[src/rtl/spm_seq_ctrl_if.sv]
`default_nettype none
// ============================================================================
//  Module      : spm_seq_ctrl_if
//  Description : Wishbone classic slave bus bundle for the SPM sequencer.
//                The master modport drives the request side, the slave
//                modport returns read data and acknowledge.
//  Revision    : 1.0 - initial release
// ============================================================================
interface spm_seq_ctrl_if;
    logic        wbs_cyc_i;
    logic        wbs_stb_i;
    logic        wbs_we_i;
    logic [31:0] wbs_adr_i;
    logic [31:0] wbs_dat_i;
    logic [3:0]  wbs_sel_i;
    logic [31:0] wbs_dat_o;
    logic        wbs_ack_o;

    modport master (
        output wbs_cyc_i, wbs_stb_i, wbs_we_i, wbs_adr_i, wbs_dat_i, wbs_sel_i,
        input  wbs_dat_o, wbs_ack_o
    );

    modport slave (
        input  wbs_cyc_i, wbs_stb_i, wbs_we_i, wbs_adr_i, wbs_dat_i, wbs_sel_i,
        output wbs_dat_o, wbs_ack_o
    );
endinterface
`default_nettype wire

[src/rtl/spm_seq_ctrl.sv]
`default_nettype none
// ============================================================================
//  Module      : spm_seq_ctrl
//  Description : Wishbone-controlled sequencer for a serial/parallel
//                multiplier core. Holds operands, starts the core, waits for
//                completion with a timeout, and captures the 64-bit product
//                one 32-bit half at a time.
//  Revision    : 1.0 - initial release
// ============================================================================
module spm_seq_ctrl #(
    parameter int unsigned TIMEOUT = 255
) (
    input  wire logic        clk,
    input  wire logic        rst,
    spm_seq_ctrl_if.slave    wbs,
    output logic [31:0]      spm_mc,
    output logic [31:0]      spm_mp,
    output logic             spm_start,
    output logic             spm_prod_sel,
    input  wire logic [31:0] spm_prod,
    input  wire logic        spm_done,
    output logic             irq
);
    localparam logic [2:0]  c_S_IDLE    = 3'd0;
    localparam logic [2:0]  c_S_RUN     = 3'd1;
    localparam logic [2:0]  c_S_WAIT    = 3'd2;
    localparam logic [2:0]  c_S_CAP_LO  = 3'd3;
    localparam logic [2:0]  c_S_CAP_HI  = 3'd4;

    localparam logic [2:0]  c_A_MC      = 3'd0;
    localparam logic [2:0]  c_A_MP      = 3'd1;
    localparam logic [2:0]  c_A_CTRL    = 3'd2;
    localparam logic [2:0]  c_A_STATUS  = 3'd3;
    localparam logic [2:0]  c_A_PROD_LO = 3'd4;
    localparam logic [2:0]  c_A_PROD_HI = 3'd5;

    // Last WAIT counter value before the wait is abandoned.
    localparam logic [15:0] c_WAIT_LAST = 16'(TIMEOUT - 1);

    logic [2:0]  state_q, state_d;
    logic [15:0] cnt_q;
    logic [31:0] mc_q, mp_q, prod_lo_q, prod_hi_q, dat_q;
    logic        ack_q, irq_en_q, done_q, tmo_q;

    logic [31:0] w_rdata;
    logic [2:0]  w_adr;
    logic        w_busy, w_req, w_wr, w_start_acc, w_wait_exp, w_w1c_done, w_w1c_tmo;
    logic        w_unused_adr;

    assign w_adr        = wbs.wbs_adr_i[4:2];
    assign w_unused_adr = ^{wbs.wbs_adr_i[31:5], wbs.wbs_adr_i[1:0]};
    assign w_busy       = (state_q != c_S_IDLE);
    // New request: cycle seen while ack is low; ack follows next cycle.
    assign w_req        = wbs.wbs_cyc_i & wbs.wbs_stb_i & ~ack_q;
    // Writes commit at the end of the ack cycle so START lands RUN one cycle later.
    assign w_wr         = ack_q & wbs.wbs_cyc_i & wbs.wbs_stb_i & wbs.wbs_we_i;
    assign w_start_acc  = w_wr && (w_adr == c_A_CTRL) && wbs.wbs_dat_i[0] && !w_busy;
    // spm_done on the final WAIT cycle takes priority over the timeout.
    assign w_wait_exp   = (state_q == c_S_WAIT) && !spm_done && (cnt_q == c_WAIT_LAST);
    assign w_w1c_done   = w_wr && (w_adr == c_A_STATUS) && wbs.wbs_dat_i[1];
    assign w_w1c_tmo    = w_wr && (w_adr == c_A_STATUS) && wbs.wbs_dat_i[2];

    assign wbs.wbs_ack_o = ack_q;
    assign wbs.wbs_dat_o = dat_q;
    assign spm_mc        = mc_q;
    assign spm_mp        = mp_q;
    assign irq           = irq_en_q & (done_q | tmo_q);

    // State register.
    always_ff @(posedge clk or posedge rst) begin
        if (rst) state_q <= c_S_IDLE;
        else     state_q <= state_d;
    end

    // Next-state logic for the start / wait / two-step capture sequence.
    always_comb begin
        state_d = state_q;
        case (state_q)
            c_S_IDLE:   if (w_start_acc) state_d = c_S_RUN;
            c_S_RUN:    state_d = c_S_WAIT;
            c_S_WAIT: begin
                if (spm_done)        state_d = c_S_CAP_LO;
                else if (w_wait_exp) state_d = c_S_IDLE;
            end
            c_S_CAP_LO: state_d = c_S_CAP_HI;
            c_S_CAP_HI: state_d = c_S_IDLE;
            default:    state_d = c_S_IDLE;
        endcase
    end

    // Core-facing strobes decoded from the current state.
    always_comb begin
        spm_start    = (state_q == c_S_RUN);
        spm_prod_sel = (state_q == c_S_CAP_HI);
    end

    // Register read multiplexer.
    always_comb begin
        w_rdata = '0;
        case (w_adr)
            c_A_MC:      w_rdata = mc_q;
            c_A_MP:      w_rdata = mp_q;
            c_A_CTRL:    w_rdata = {30'd0, irq_en_q, 1'b0};
            c_A_STATUS:  w_rdata = {29'd0, tmo_q, done_q, w_busy};
            c_A_PROD_LO: w_rdata = prod_lo_q;
            c_A_PROD_HI: w_rdata = prod_hi_q;
            default:     w_rdata = '0;
        endcase
    end

    // Bus acknowledge and read data, valid only during the ack cycle.
    always_ff @(posedge clk or posedge rst) begin
        if (rst) begin
            ack_q <= 1'b0;
            dat_q <= '0;
        end else begin
            ack_q <= w_req;
            dat_q <= w_req ? w_rdata : '0;
        end
    end

    // Operand registers: byte-lane writes, frozen while an operation runs.
    always_ff @(posedge clk or posedge rst) begin
        if (rst) begin
            mc_q <= '0;
            mp_q <= '0;
        end else if (w_wr && !w_busy) begin
            for (int b = 0; b < 4; b++) begin
                if (wbs.wbs_sel_i[b] && (w_adr == c_A_MC)) mc_q[8*b +: 8] <= wbs.wbs_dat_i[8*b +: 8];
                if (wbs.wbs_sel_i[b] && (w_adr == c_A_MP)) mp_q[8*b +: 8] <= wbs.wbs_dat_i[8*b +: 8];
            end
        end
    end

    // Control and sticky status flags; FSM set beats a same-cycle w1c.
    always_ff @(posedge clk or posedge rst) begin
        if (rst) begin
            irq_en_q <= 1'b0;
            done_q   <= 1'b0;
            tmo_q    <= 1'b0;
        end else begin
            if (w_wr && (w_adr == c_A_CTRL)) irq_en_q <= wbs.wbs_dat_i[1];

            if (state_q == c_S_CAP_HI) done_q <= 1'b1;
            else if (w_start_acc)      done_q <= 1'b0;
            else if (w_w1c_done)       done_q <= 1'b0;

            if (w_wait_exp)            tmo_q <= 1'b1;
            else if (w_start_acc)      tmo_q <= 1'b0;
            else if (w_w1c_tmo)        tmo_q <= 1'b0;
        end
    end

    // WAIT cycle counter and product capture.
    always_ff @(posedge clk or posedge rst) begin
        if (rst) begin
            cnt_q     <= '0;
            prod_lo_q <= '0;
            prod_hi_q <= '0;
        end else begin
            cnt_q <= (state_q == c_S_WAIT) ? cnt_q + 16'd1 : 16'd0;
            if (state_q == c_S_CAP_LO) prod_lo_q <= spm_prod;
            if (state_q == c_S_CAP_HI) prod_hi_q <= spm_prod;
        end
    end
endmodule
`default_nettype wire

[src/flat_wrapper.sv]
// flat-port wrapper written by rule: the top's interface ports become plain ports
module spm_seq_ctrl_flat 
#(
    parameter int unsigned TIMEOUT = 255
)
  (clk, rst, spm_mc, spm_mp, spm_start, spm_prod_sel, spm_prod, spm_done, irq, wbs_wbs_cyc_i, wbs_wbs_stb_i, wbs_wbs_we_i, wbs_wbs_adr_i, wbs_wbs_dat_i, wbs_wbs_sel_i, wbs_wbs_dat_o, wbs_wbs_ack_o);
  spm_seq_ctrl_if wbs_i ();
  input  wire logic clk;
  input  wire logic rst;
  output logic [31:0] spm_mc;
  output logic [31:0] spm_mp;
  output logic spm_start;
  output logic spm_prod_sel;
  input  wire logic [31:0] spm_prod;
  input  wire logic spm_done;
  output logic irq;
  input wire logic [$bits(wbs_i.wbs_cyc_i)-1:0] wbs_wbs_cyc_i;
  input wire logic [$bits(wbs_i.wbs_stb_i)-1:0] wbs_wbs_stb_i;
  input wire logic [$bits(wbs_i.wbs_we_i)-1:0] wbs_wbs_we_i;
  input wire logic [$bits(wbs_i.wbs_adr_i)-1:0] wbs_wbs_adr_i;
  input wire logic [$bits(wbs_i.wbs_dat_i)-1:0] wbs_wbs_dat_i;
  input wire logic [$bits(wbs_i.wbs_sel_i)-1:0] wbs_wbs_sel_i;
  output wire logic [$bits(wbs_i.wbs_dat_o)-1:0] wbs_wbs_dat_o;
  output wire logic [$bits(wbs_i.wbs_ack_o)-1:0] wbs_wbs_ack_o;
  assign wbs_i.wbs_cyc_i = wbs_wbs_cyc_i;
  assign wbs_i.wbs_stb_i = wbs_wbs_stb_i;
  assign wbs_i.wbs_we_i = wbs_wbs_we_i;
  assign wbs_i.wbs_adr_i = wbs_wbs_adr_i;
  assign wbs_i.wbs_dat_i = wbs_wbs_dat_i;
  assign wbs_i.wbs_sel_i = wbs_wbs_sel_i;
  assign wbs_wbs_dat_o = wbs_i.wbs_dat_o;
  assign wbs_wbs_ack_o = wbs_i.wbs_ack_o;
  spm_seq_ctrl #(.TIMEOUT(TIMEOUT)) u_core (.clk(clk), .rst(rst), .wbs(wbs_i), .spm_mc(spm_mc), .spm_mp(spm_mp), .spm_start(spm_start), .spm_prod_sel(spm_prod_sel), .spm_prod(spm_prod), .spm_done(spm_done), .irq(irq));
endmodule
[config.mk]
export PLATFORM = asap7
export DESIGN_NAME = spm_seq_ctrl_flat
export DESIGN_NICKNAME = d
export VERILOG_FILES = /design/src/rtl/spm_seq_ctrl_if.sv /design/src/rtl/spm_seq_ctrl.sv /design/src/flat_wrapper.sv
export SDC_FILE = /design/constraint.sdc
export NUM_CORES = 1
export LEC_CHECK = 0
export BUFFER_PORTS_ARGS = -buffer_cell BUFx2_ASAP7_75t_R
export CAP_MARGIN = 25
export CELL_PAD_IN_SITES_DETAIL_PLACEMENT = 0
export CELL_PAD_IN_SITES_GLOBAL_PLACEMENT = 1
export CORE_MARGIN = 1.2
export CORE_UTILIZATION = 34
export CORNER = WC
export CTS_BUF_LIST = BUFx16f_ASAP7_75t_R
export CTS_CLUSTER_DIAMETER = 10
export DETAILED_ROUTE_END_ITERATION = 16
export GPL_TIMING_DRIVEN = 1
export PLACE_DENSITY_LB_ADDON = 0.1
export SYNTH_ARGS = -nofsm -noshare
export SYNTH_HDL_FRONTEND = slang
export SYNTH_SLANG_ARGS = --single-unit
[constraint.sdc]
# times in ps, capacitances in fF
create_clock -name clk -period 1085 [get_ports clk]
set_input_delay 217 -clock clk [delete_from_list [all_inputs] [get_ports clk]]
set_output_delay 217 -clock clk [all_outputs]
set_load 2 [all_outputs]
## Word-level counts from Yosys, hierarchy flattened

Index checks and enable logic that the tools add are counted.
Widths: inputs -> output; s select.

| word-level totals | value |
|---|---|
| register bits | 183 |
| bits of input ports | 106 |
| output and inout port bits | 100 |
| word-level logic and storage cells | 84 |

| cells by class | value |
|---|---|
| $add $sub $neg | 1 |
| equality and inequality tests | 12 |
| multiplexer cells | 13 |
| bitwise operators | 8 |
| reductions and logical operators | 33 |

Operator list:

| kind | count |
|---|---|
| $pmux 32 s6 | 1 |
| $mux 32 | 1 |
| $reduce_and 2->1 | 9 |
| $logic_and 1x1->1 | 17 |
| $add 16x1->16 const B | 1 |
| $eq 16x8->1 const B | 1 |
| $mux 16 | 1 |
| $eq 3x2->1 const B | 4 |
| $pmux 3 s4 | 1 |
| $eq 3x3->1 const B | 3 |
| $mux 3 | 3 |
| $reduce_bool 3->1 | 3 |
| $and 1x1->1 | 6 |
| $eq 3x1->1 const B | 2 |
| $logic_not 3->1 | 2 |
| $mux 1 | 6 |
| $ne 3x2->1 const B | 1 |
| $logic_not 1->1 | 2 |
| $ne 2x1->1 const B | 1 |
| $not 1->1 | 1 |
| $or 1x1->1 | 1 |

## Logic depth before layout (Yosys ltp)

Gate-level depths: netlist (run 1).

| logic depth | value |
|---|---|
| depth after elaboration | 8 |
| mapped depth | 6 |
| mapped depth without buffers | 4 |

## Least setup slack after synthesis (run 1)

OpenSTA, ideal clock, no wires.

| timing path | value |
|---|---|
| path type | reg-to-output |
| start | reg u_core.state_q[1] |
| end | out spm_prod_sel |
| arrival | 297.3 ps |
| path slack | 570.7 ps |
| stages on the path, launching flop included | 6 |
| cells stage by stage | DFFASRHQNx1 -> INVx1 -> OR3x1 -> BUFx2 -> BUFx2 -> INVx2 |

| on the way | value |
|---|---|
| cells in the longest elaborated chain, start to end | 1 |

RTL lines:

| what | RTL line | text |
|---|---|---|
| from (decl) | spm_seq_ctrl.sv:40 | `logic [2:0] state_q, state_d;` |
| from (signal assigned) | spm_seq_ctrl.sv:71 | `if (rst) state_q <= c_S_IDLE;` |
| from (signal assigned) | spm_seq_ctrl.sv:72 | `else state_q <= state_d;` |
| $eq 3x3->1 | spm_seq_ctrl.sv:94 | `spm_prod_sel = (state_q == c_S_CAP_HI);` |
| to (decl) | flat_wrapper.sv:13 | `output logic spm_prod_sel;` |

No other way between the ends.

## Final worst setup path (run 1)

| timing path | value |
|---|---|
| start | in wbs_wbs_adr_i[4] |
| end | reg u_core.dat_q[25], in the netlist u_core.wbs.wbs_dat_o[25] |

| on the way | value |
|---|---|
| cells in the longest elaborated chain, start to end | 3 |
| elaborated cells between the ends (all ways) | 8 |
| classes of those cells | eq/ne (5); mux (2); reduce/logical (1) |

RTL lines:

| what | RTL line | text |
|---|---|---|
| from (decl) | flat_wrapper.sv:20 | `input wire logic [$bits(wbs_i.wbs_adr_i)-1:0] wbs_wbs_adr_i;` |
| $eq 3x3->1, or another cell as far along | spm_seq_ctrl.sv:100 | `case (w_adr)` |
| $pmux 32 s6 (*) | spm_seq_ctrl.sv:100 |  |
| $mux 32 (*) | spm_seq_ctrl.sv:118 | `dat_q <= w_req ? w_rdata : '0;` |
| to (signal assigned) | spm_seq_ctrl.sv:118 |  |
| to (decl) | spm_seq_ctrl.sv:42 | `logic [31:0] mc_q, mp_q, prod_lo_q, prod_hi_q, dat_q;` |

Mark *: on every way between the ends. The rest lies on a longest branch, timed or not.
A chain may end at the register's enable or synchronous reset.

==> results.sh, run 1 <==
export IMPL_drt_wl_total_mm=3.313
export IMPL_grt_pass1_vias=8181
export IMPL_postCtsSetupRepairBufs=0
export IMPL_max_slew_margin=0.1888
export IMPL_slowest_stage="BUFx2"
export IMPL_yosysSeqAreaShare=0.5495
export IMPL_yosys_area_top_type_share=0.5495
export IMPL_m4_length_microns=257
export IMPL_fin_setup_tns_ps=0
export IMPL_area_delta_synth_final_pct=22.75
export IMPL_status="completed"
export IMPL_cp_start_kind="input port"
export IMPL_synth_distinct_cells=31
export IMPL_grt_max_degree=75
export IMPL_yosys_warnings=1
export IMPL_power_density_cell_area_nw_per_um2=3119
export IMPL_layout_drive_gt1_share=0.3499
export IMPL_nets=1260
export IMPL_p_leak_uw=1.629
export IMPL_end_kind="register"
export IMPL_crit_start="wbs_wbs_adr_i[4]"
export IMPL_cts_sinks=183
export IMPL_syn_inst=814
export IMPL_syn_area_per_cell_sq_um=0.1551
export IMPL_tightest_slew_ps=259.6
export IMPL_syn_area_sq_um=126.2
export IMPL_top_layer="M5"
export IMPL_num_vias=8998
export IMPL_min_period_over_period=0.5984
export IMPL_die_area_sq_um=469.5
export IMPL_path_common_cell="BUFx2"
export IMPL_setup_viol=0
export IMPL_clockBufferDepth=2
export IMPL_dp_cells=1275
export IMPL_ys_flop_type="DFFASRHQNx1"
export IMPL_yosysTopAreaCell="DFFASRHQNx1"
export IMPL_vias_per_cell=6.890
export IMPL_whs_ps=105.0
export IMPL_clk_root_buffer_cell="BUFx16f"
export IMPL_min_period_ps=649.3
export IMPL_ys_seq_elements=183
export IMPL_r2r_start="u_core.state_q[2]"
export IMPL_synthTopCellsByArea="DFFASRHQNx1, OA21x2, OAI22x1"
export IMPL_fin_skew_ps=7.645
export IMPL_ir_drop_mv=1.310
export IMPL_io_pins=206
export IMPL_drv_slew=0
export IMPL_yosys_cell_count_top_type="DFFASRHQNx1"
export IMPL_slowest_delay_ps=141
export IMPL_cts_hold_buffers=0
export IMPL_synth_async_reset_ratio=1.000
export IMPL_hp_start="u_core.done_q"
export IMPL_timing_worst_setup_path_type="in2reg"
export IMPL_cts_resized=0
export IMPL_multi_input_area_sq_um=47.49
export IMPL_cp_max_fo=18
export IMPL_cp_arrival_ps=716
export IMPL_die_h_microns=21.67
export IMPL_fill_cells=1949
export IMPL_path_cells="BUFx2 -> INVx1 -> OR3x1 -> BUFx2 -> OAI22x1 -> OA21x2"
export IMPL_wl_m2_mm=1.388
export IMPL_firstDrtPassIters=3
export IMPL_final_cells=1306
export IMPL_dp_hpwl_mm=2.266
export IMPL_coreArea_sq_um=363.3
export IMPL_min_delay_path_class="reg2reg"
export IMPL_rsz0062_at_grt="false"
export IMPL_wl_m3_mm=1.530
export IMPL_drtIter0Drc=158
export IMPL_io_buffers=176
export IMPL_htreeDepth=4
export IMPL_seqCellArea_sq_um=69.37
export IMPL_diodes=0
export IMPL_yosys_top_cells_count="DFFASRHQNx1, OA21x2, INVx1, NAND2x1, AO21x1"
export IMPL_clk_pin_slew_ps=18
export IMPL_drc_errors=0
export IMPL_grt_overflow_total=0
export IMPL_track_usage=0.08467
export IMPL_placementRows=70
export IMPL_numCtsBuffers=17
export IMPL_gp_congestion=0.5549
export IMPL_hold_viol_final=0
export IMPL_max_cap_violations=0
export IMPL_clk_latency_ps=84
export IMPL_cts_tree="built"
export IMPL_initial_core_util=0.3474
export IMPL_fp_dieW_microns=21.67
export IMPL_worstPathRequired_ps=1152
export IMPL_wl_per_cell_microns=2.537
export IMPL_fmax_ghz=1.540
export IMPL_grt_pass1_wl_mm=4.927
export IMPL_antenna_left=0
==> per-layer routing <==
layer / vias up / track usage
M7: - / 0
M6: 0 / 0
M5: 0 / 0.02808
M4: 104 / 0.02567
M3: 471 / 0.1587
M2: 5191 / 0.2041
M1: 3232 / -
==> metrics by stage <==
step / worst slack [ps] / area [sq um] / total power [uW] / utilization
after global placement: 349.6 / 148.4 / 332.5 / 0.4085
after CTS: 433.8 / 155.0 / 486.9 / 0.4265
after global routing: 414.5 / 155.0 / 500.8 / 0.4265
final: 435.7 / 155.0 / 483.3 / 0.4265
after detailed placement: 350.0 / 148.4 / 332.7 / 0.4085
after floorplan: 441.5 / 134.2 / 309.5 / -
==> registers in the layout (all words and copies together) (netlist names) <==
| signal | cells |
|---|---|
| u_core.cnt_q | 16 |
| u_core.done_q | 1 |
| u_core.irq_en_q | 1 |
| u_core.prod_hi_q | 32 |
| u_core.prod_lo_q | 32 |
| u_core.spm_mc | 32 |
| u_core.spm_mp | 32 |
| u_core.state_q | 3 |
| u_core.tmo_q | 1 |
| u_core.wbs.wbs_ack_o | 1 |
| u_core.wbs.wbs_dat_o | 32 |
==> worst paths after layout <==
| path | end | cells after the start | slack (ps) |
|---|---|---|---|
| min in group asynchronous | u_core.prod_hi_q[13] | 2 | 178 |
| max | u_core.wbs.wbs_dat_o[25] | 6 | 436 |
| max in group asynchronous | u_core.wbs.wbs_dat_o[6] | 3 | 703 |
| max reg2reg | u_core.prod_lo_q[9] | 4 | 542 |
| min | u_core.done_q | 2 | 105 |
| min reg2reg | u_core.done_q | 2 | 105 |
==> power by group <==
group          leakage (uW)  switching [uW]  internal [uW]
clock network         0.137            64.7           88.0
logic                  1.11            56.1           68.9
registers             0.387            30.8            173
==> critical path, delay by kind of cell <==
kind	cells	cell delay (ps)
simple gates	1	139
buf+inv	3	264
compound gates	2	83
==> layout by cell type, fill, tap and decap left out, types with 6 or more instances in the layout <==
cell type / Yosys / layout
OR3x1: 11 / 11
INVx1: 119 / 119
NAND2x1: 78 / 78
OAI21x1: 6 / 6
OR4x1: 6 / 6
AO21x1: 70 / 70
AND3x1: 14 / 14
AND2x2: 9 / 9
OA21x2: 162 / 162
BUFx2: 37 / 187
TIEHIx1: 1 / 183
NOR2x1: 6 / 6
AND4x1: 12 / 12
BUFx16f: 0 / 17
OAI22x1: 59 / 59
INVx2: 2 / 7
DFFASRHQNx1: 183 / 183
==> cell families (layout without fill, tap and decap cells) <==
logic type | Yosys count | in the layout | share of synthesized area
AOI/OAI and AO/OA | 304 | 304 | 0.2610
xor gates and xnor gates | 4 | 4 | 0.005082
buffers and inverters | 173 | 343 | 0.07392
DFF | 183 | 183 | 0.5495
other | 1 | 183 | 0.0003465
and+or+nand+nor | 149 | 149 | 0.1101
==> area by class of cell <==
| type | instances | area share |
|---|---|---|
| sequential | 183 | 0.4477 |
| tie | 183 | 0.05166 |
| tap | 140 | 0.02635 |
| clock buffer | 17 | 0.03519 |
| inverter | 121 | 0.03481 |
| timing repair buffer | 191 | 0.09080 |
| clock inverter | 14 | 0.007057 |
| multi-input combinational | 457 | 0.3065 |
No activity file was read; power rests on OpenSTA's default activity.
==> run 2: changes to the inputs <==
==> constraint.sdc (replaced) <==
# times in ps, capacitances in fF
create_clock -name clk -period 587 [get_ports clk]
set_input_delay 117.4 -clock clk [delete_from_list [all_inputs] [get_ports clk]]
set_output_delay 117.4 -clock clk [all_outputs]
set_load 2 [all_outputs]
==> results.sh, run 2 (same netlist as run 1, synthesis figures left out) <==
export IMPL_fin_skew_ps=6.983
export IMPL_whs_ps=61.75
export IMPL_io_buffers=176
export IMPL_grt_overflow_total=0
export IMPL_die_area_sq_um=469.5
export IMPL_nets=1271
export IMPL_vias_per_cell=6.966
export IMPL_track_usage=0.08491
export IMPL_postCtsSetupRepairBufs=0
export IMPL_dp_hpwl_mm=2.304
export IMPL_cts_hold_buffers=0
export IMPL_cts_resized=0
export IMPL_cp_max_fo=18
export IMPL_end_kind="register"
export IMPL_cp_arrival_ps=514
export IMPL_wl_m3_mm=1.534
export IMPL_drc_errors=0
export IMPL_total_power_uw=887.5
export IMPL_fin_setup_tns_ps=0
export IMPL_setup_viol=0
export IMPL_layout_setup_ws_ps=121.7
export IMPL_clk_pin_slew_ps=18
export IMPL_die_h_microns=21.67
export IMPL_max_slew_margin=0.2272
export IMPL_coreArea_sq_um=363.3
export IMPL_p_leak_uw=1.649
export IMPL_grt_pass1_vias=8233
export IMPL_min_delay_path_class="in2async"
export IMPL_firstDrtPassIters=4
export IMPL_wl_m2_mm=1.384
export IMPL_min_period_ps=465.3
export IMPL_hold_viol_final=0
export IMPL_cp_start_kind="register"
export IMPL_diodes=0
export IMPL_htreeDepth=4
export IMPL_clk_root_buffer_cell="BUFx16f"
export IMPL_gp_congestion=0.5604
export IMPL_fill_cells=1940
export IMPL_worstPathRequired_ps=636
export IMPL_reg2reg_depth=5
export IMPL_area_delta_synth_final_pct=23.42
export IMPL_antenna_left=0
export IMPL_top_layer="M5"
export IMPL_max_cap_violations=0
export IMPL_min_period_over_period=0.7927
export IMPL_rsz0062_at_grt="false"
export IMPL_initial_core_util=0.3474
export IMPL_cts_tree="built"
export IMPL_wl_per_cell_microns=2.528
export IMPL_m4_length_microns=271
export IMPL_tightest_slew_ps=247.3
export IMPL_status="completed"
export IMPL_timing_worst_setup_path_type="reg2reg"
export IMPL_placementRows=70
export IMPL_clockBufferDepth=2
export IMPL_io_pins=206
export IMPL_fmax_ghz=2.149
export IMPL_final_cells=1317
export IMPL_drtIter0Drc=176
export IMPL_fp_dieW_microns=21.67
export IMPL_grt_max_degree=74
export IMPL_dp_slack_ps=73.02
export IMPL_layout_drive_gt1_share=0.3543
export IMPL_clk_latency_ps=86
export IMPL_numCtsBuffers=17
export IMPL_grt_pass1_wl_mm=4.931
export IMPL_power_density_cell_area_nw_per_um2=5696
export IMPL_ir_drop_mv=2.673
export IMPL_mostFrequentLayoutCells="BUFx2, DFFASRHQNx1, TIEHIx1"
export IMPL_cts_sinks=183
export IMPL_dp_cells=1286
export IMPL_num_vias=9174
export IMPL_drt_wl_total_mm=3.330
export IMPL_final_common_cell="BUFx2"
export IMPL_drv_slew=0
==> run 2: cell count changes in the layout (fill, tap and decap cells not counted), sizes merged <==
cell / before / now
BUF: 208 / 219
==> run 2: through the flow <==
step	util	instance area [sq um]
floorplan	-	134.2
global placement	0.4113	149.4
detailed placement	0.4113	149.4
CTS	0.4288	155.8
global route	0.4288	155.8
finish	0.4288	155.8
==> run 2: power breakdown <==
group	switching, uW	internal [uW]
combinational	104	128
clock	116	161
sequential	56.6	320
total	277	609
==> run 2: final cells by class <==
cell class / instances / area (sq um) / area share
Sequential cell: 183 / 69.37 / 0.4453
Multi-Input combinational cell: 457 / 47.49 / 0.3048
Clock buffer: 17 / 5.453 / 0.03500
Clock inverter: 14 / 0.9040 / 0.005802
Timing Repair Buffer: 202 / 15.10 / 0.09695
Tie cell: 183 / 8.004 / 0.05138
Tap cell: 140 / 4.082 / 0.02620
Inverter: 121 / 5.395 / 0.03462
==> run 2: final timing paths <==
path	to	slack, ps	from
hold reg to reg	u_core.done_q	104	u_core.done_q
hold / removal	u_core.wbs.wbs_dat_o[13]	62	rst
max in group asynchronous	u_core.wbs.wbs_dat_o[31]	316	rst
setup reg to reg	u_core.spm_mc[14]	122	u_core.state_q[0]
min in group clk	u_core.prod_hi_q[7]	68	spm_prod[7]
setup / recovery	u_core.spm_mc[14]	122	u_core.state_q[0]
==> run 2: routing by layer <==
layer	vias to the layer above	track usage
M1	3254	-
M2	5297	0.2034
M3	510	0.1591
M4	113	0.02697
M5	0	0.02851
M6	0	0
M7	-	0
==> run 2: critical path, stage by stage, from the launching register on <==
cell,delay [ps]
DFFASRHQNx1,105
AND3x1,62
AND5x2,119
BUFx2,72
AO21x1,37
OA21x2,32
==> run 3: changes to the inputs <==
==> constraint.sdc (replaced) <==
# times in ps, capacitances in fF
create_clock -name clk -period 485 [get_ports clk]
set_input_delay 97 -clock clk [delete_from_list [all_inputs] [get_ports clk]]
set_output_delay 97 -clock clk [all_outputs]
set_load 2 [all_outputs]
==> results.sh, run 3 (same netlist as run 1, synthesis figures left out) <==
export IMPL_status="completed"
export IMPL_drv_slew=0
export IMPL_die_h_microns=21.67
export IMPL_grt_pass1_wl_mm=4.889
export IMPL_area_delta_synth_final_pct=24.20
export IMPL_max_slew_margin=0.5161
export IMPL_fin_setup_tns_ps=0
export IMPL_grt_overflow_total=0
export IMPL_min_period_over_period=0.9302
export IMPL_timing_worst_setup_path_type="reg2out"
export IMPL_fin_skew_ps=8.535
export IMPL_grt_pass1_vias=8309
export IMPL_cts_hold_buffers=0
export IMPL_firstDrtPassIters=4
export IMPL_fin_util=0.4315
export IMPL_fill_cells=1992
export IMPL_final_cells=1327
export IMPL_postCtsSetupRepairBufs=0
export IMPL_clk_pin_slew_ps=18
export IMPL_diodes=0
export IMPL_tightest_slew_ps=154.9
export IMPL_num_vias=9152
export IMPL_numCtsBuffers=17
export IMPL_wl_per_cell_microns=2.476
export IMPL_final_common_cell="BUFx2"
export IMPL_power_density_cell_area_nw_per_um2=6921
export IMPL_grt_max_degree=53
export IMPL_cp_max_fo=4
export IMPL_mostFrequentLayoutCells="BUFx2, DFFASRHQNx1, TIEHIx1"
export IMPL_layout_drive_gt1_share=0.3614
export IMPL_fmax_ghz=2.217
export IMPL_worstPathRequired_ps=388
export IMPL_clockBufferDepth=2
export IMPL_max_cap_violations=0
export IMPL_gp_congestion=0.5607
export IMPL_cp_arrival_ps=354
export IMPL_track_usage=0.08394
export IMPL_io_buffers=176
export IMPL_cts_resized=0
export IMPL_vias_per_cell=6.897
export IMPL_whs_ps=38.71
export IMPL_dp_cells=1295
export IMPL_cts_tree="built"
export IMPL_drt_wl_total_mm=3.285
export IMPL_placementRows=70
export IMPL_ir_drop_mv=2.478
export IMPL_hold_viol_final=0
export IMPL_nets=1280
export IMPL_min_period_ps=451.1
export IMPL_coreArea_sq_um=363.3
export IMPL_p_leak_uw=1.671
export IMPL_die_area_sq_um=469.5
export IMPL_drtIter0Drc=210
export IMPL_htreeDepth=4
export IMPL_clk_latency_ps=85
export IMPL_initial_core_util=0.3474
export IMPL_fp_dieW_microns=21.67
export IMPL_dp_hpwl_mm=2.355
export IMPL_cp_start_kind="register"
export IMPL_setup_viol=0
export IMPL_cts_sinks=183
export IMPL_rsz0062_at_grt="false"
export IMPL_io_pins=206
export IMPL_antenna_left=0
export IMPL_drc_errors=0
export IMPL_end_kind="output port"
export IMPL_clk_root_buffer_cell="BUFx16f"
export IMPL_min_delay_path_class="in2async"
==> run 3: changes by cell type in the layout (fill, tap and decap cells not counted) <==
| cell | previous run | this run |
|---|---|---|
| BUFx2 | 192 | 196 |
| BUFx3 | 5 | 9 |
| INVx1 | 121 | 119 |
| INVx3 | 1 | 3 |
| BUFx5 | 2 | 3 |
| INVx2 | 9 | 8 |
| INVx4 | 1 | 2 |
| INVx5 | 2 | 3 |
| INVx6 | 1 | 0 |
| INVx8 | 0 | 1 |
==> run 3: routing by layer <==
layer  track usage  part of all wire  wire (microns)  up-vias
M2          0.1984              0.41            1360     5295
M1               -                 -               -     3273
M6               0                 0               0        0
M5         0.02547             0.039             128        0
M4         0.02868             0.075             247      109
M7               0                 0               0        -
M3          0.1598              0.47            1548      475
==> run 3: critical path, stage by stage (launching register included) <==
cell and delay (ps):
DFFASRHQNx1 85, BUFx2 41, INVx1 18, OR3x1 58, INVx2 28, BUFx2 38
==> run 3: metrics by stage <==
stage | cell area [sq um] | worst slack (ps) | total power [uW]
final | 156.8 | 33.86 | 1085
after global routing | 156.8 | 12.83 | 1124
after CTS | 156.8 | 27.49 | 1093
after detailed placement | 150.2 | 26.52 | 747.9
after global placement | 150.2 | 27.81 | 747.5
after floorplan | 134.2 | 72.03 | 690.5
==> run 3: cell type report <==
class	instances	area (sq um)	area share
flip-flops and latches	183	69.37	0.4425
multi-input cells	457	47.49	0.3029
repair buffers	211	15.86	0.1012
tie cells	183	8.004	0.05106
clock buffers	17	5.453	0.03478
inverters	121	5.424	0.03459
well taps	140	4.082	0.02604
clock inverters	15	1.094	0.006975
==> run 3: final timing paths <==
check                                          from              endpoint  slack [ps]  cells past startpoint
worst max-delay path              u_core.state_q[1]          spm_prod_sel          34                      5
worst min-delay path                            rst  u_core.prod_lo_q[14]          39                      2
worst max register to register    u_core.state_q[2]     u_core.spm_mc[28]          37                      5
worst min register to register  u_core.prod_hi_q[2]   u_core.prod_hi_q[2]         106                      2
max in group asynchronous                       rst     u_core.spm_mp[20]         285                      3
min in group clk                        spm_prod[4]   u_core.prod_lo_q[4]          45                      2
==> run 3: where the power goes <==
group,switching (uW),internal [uW]
logic,129,158
registers,67.4,387
clock network,145,197
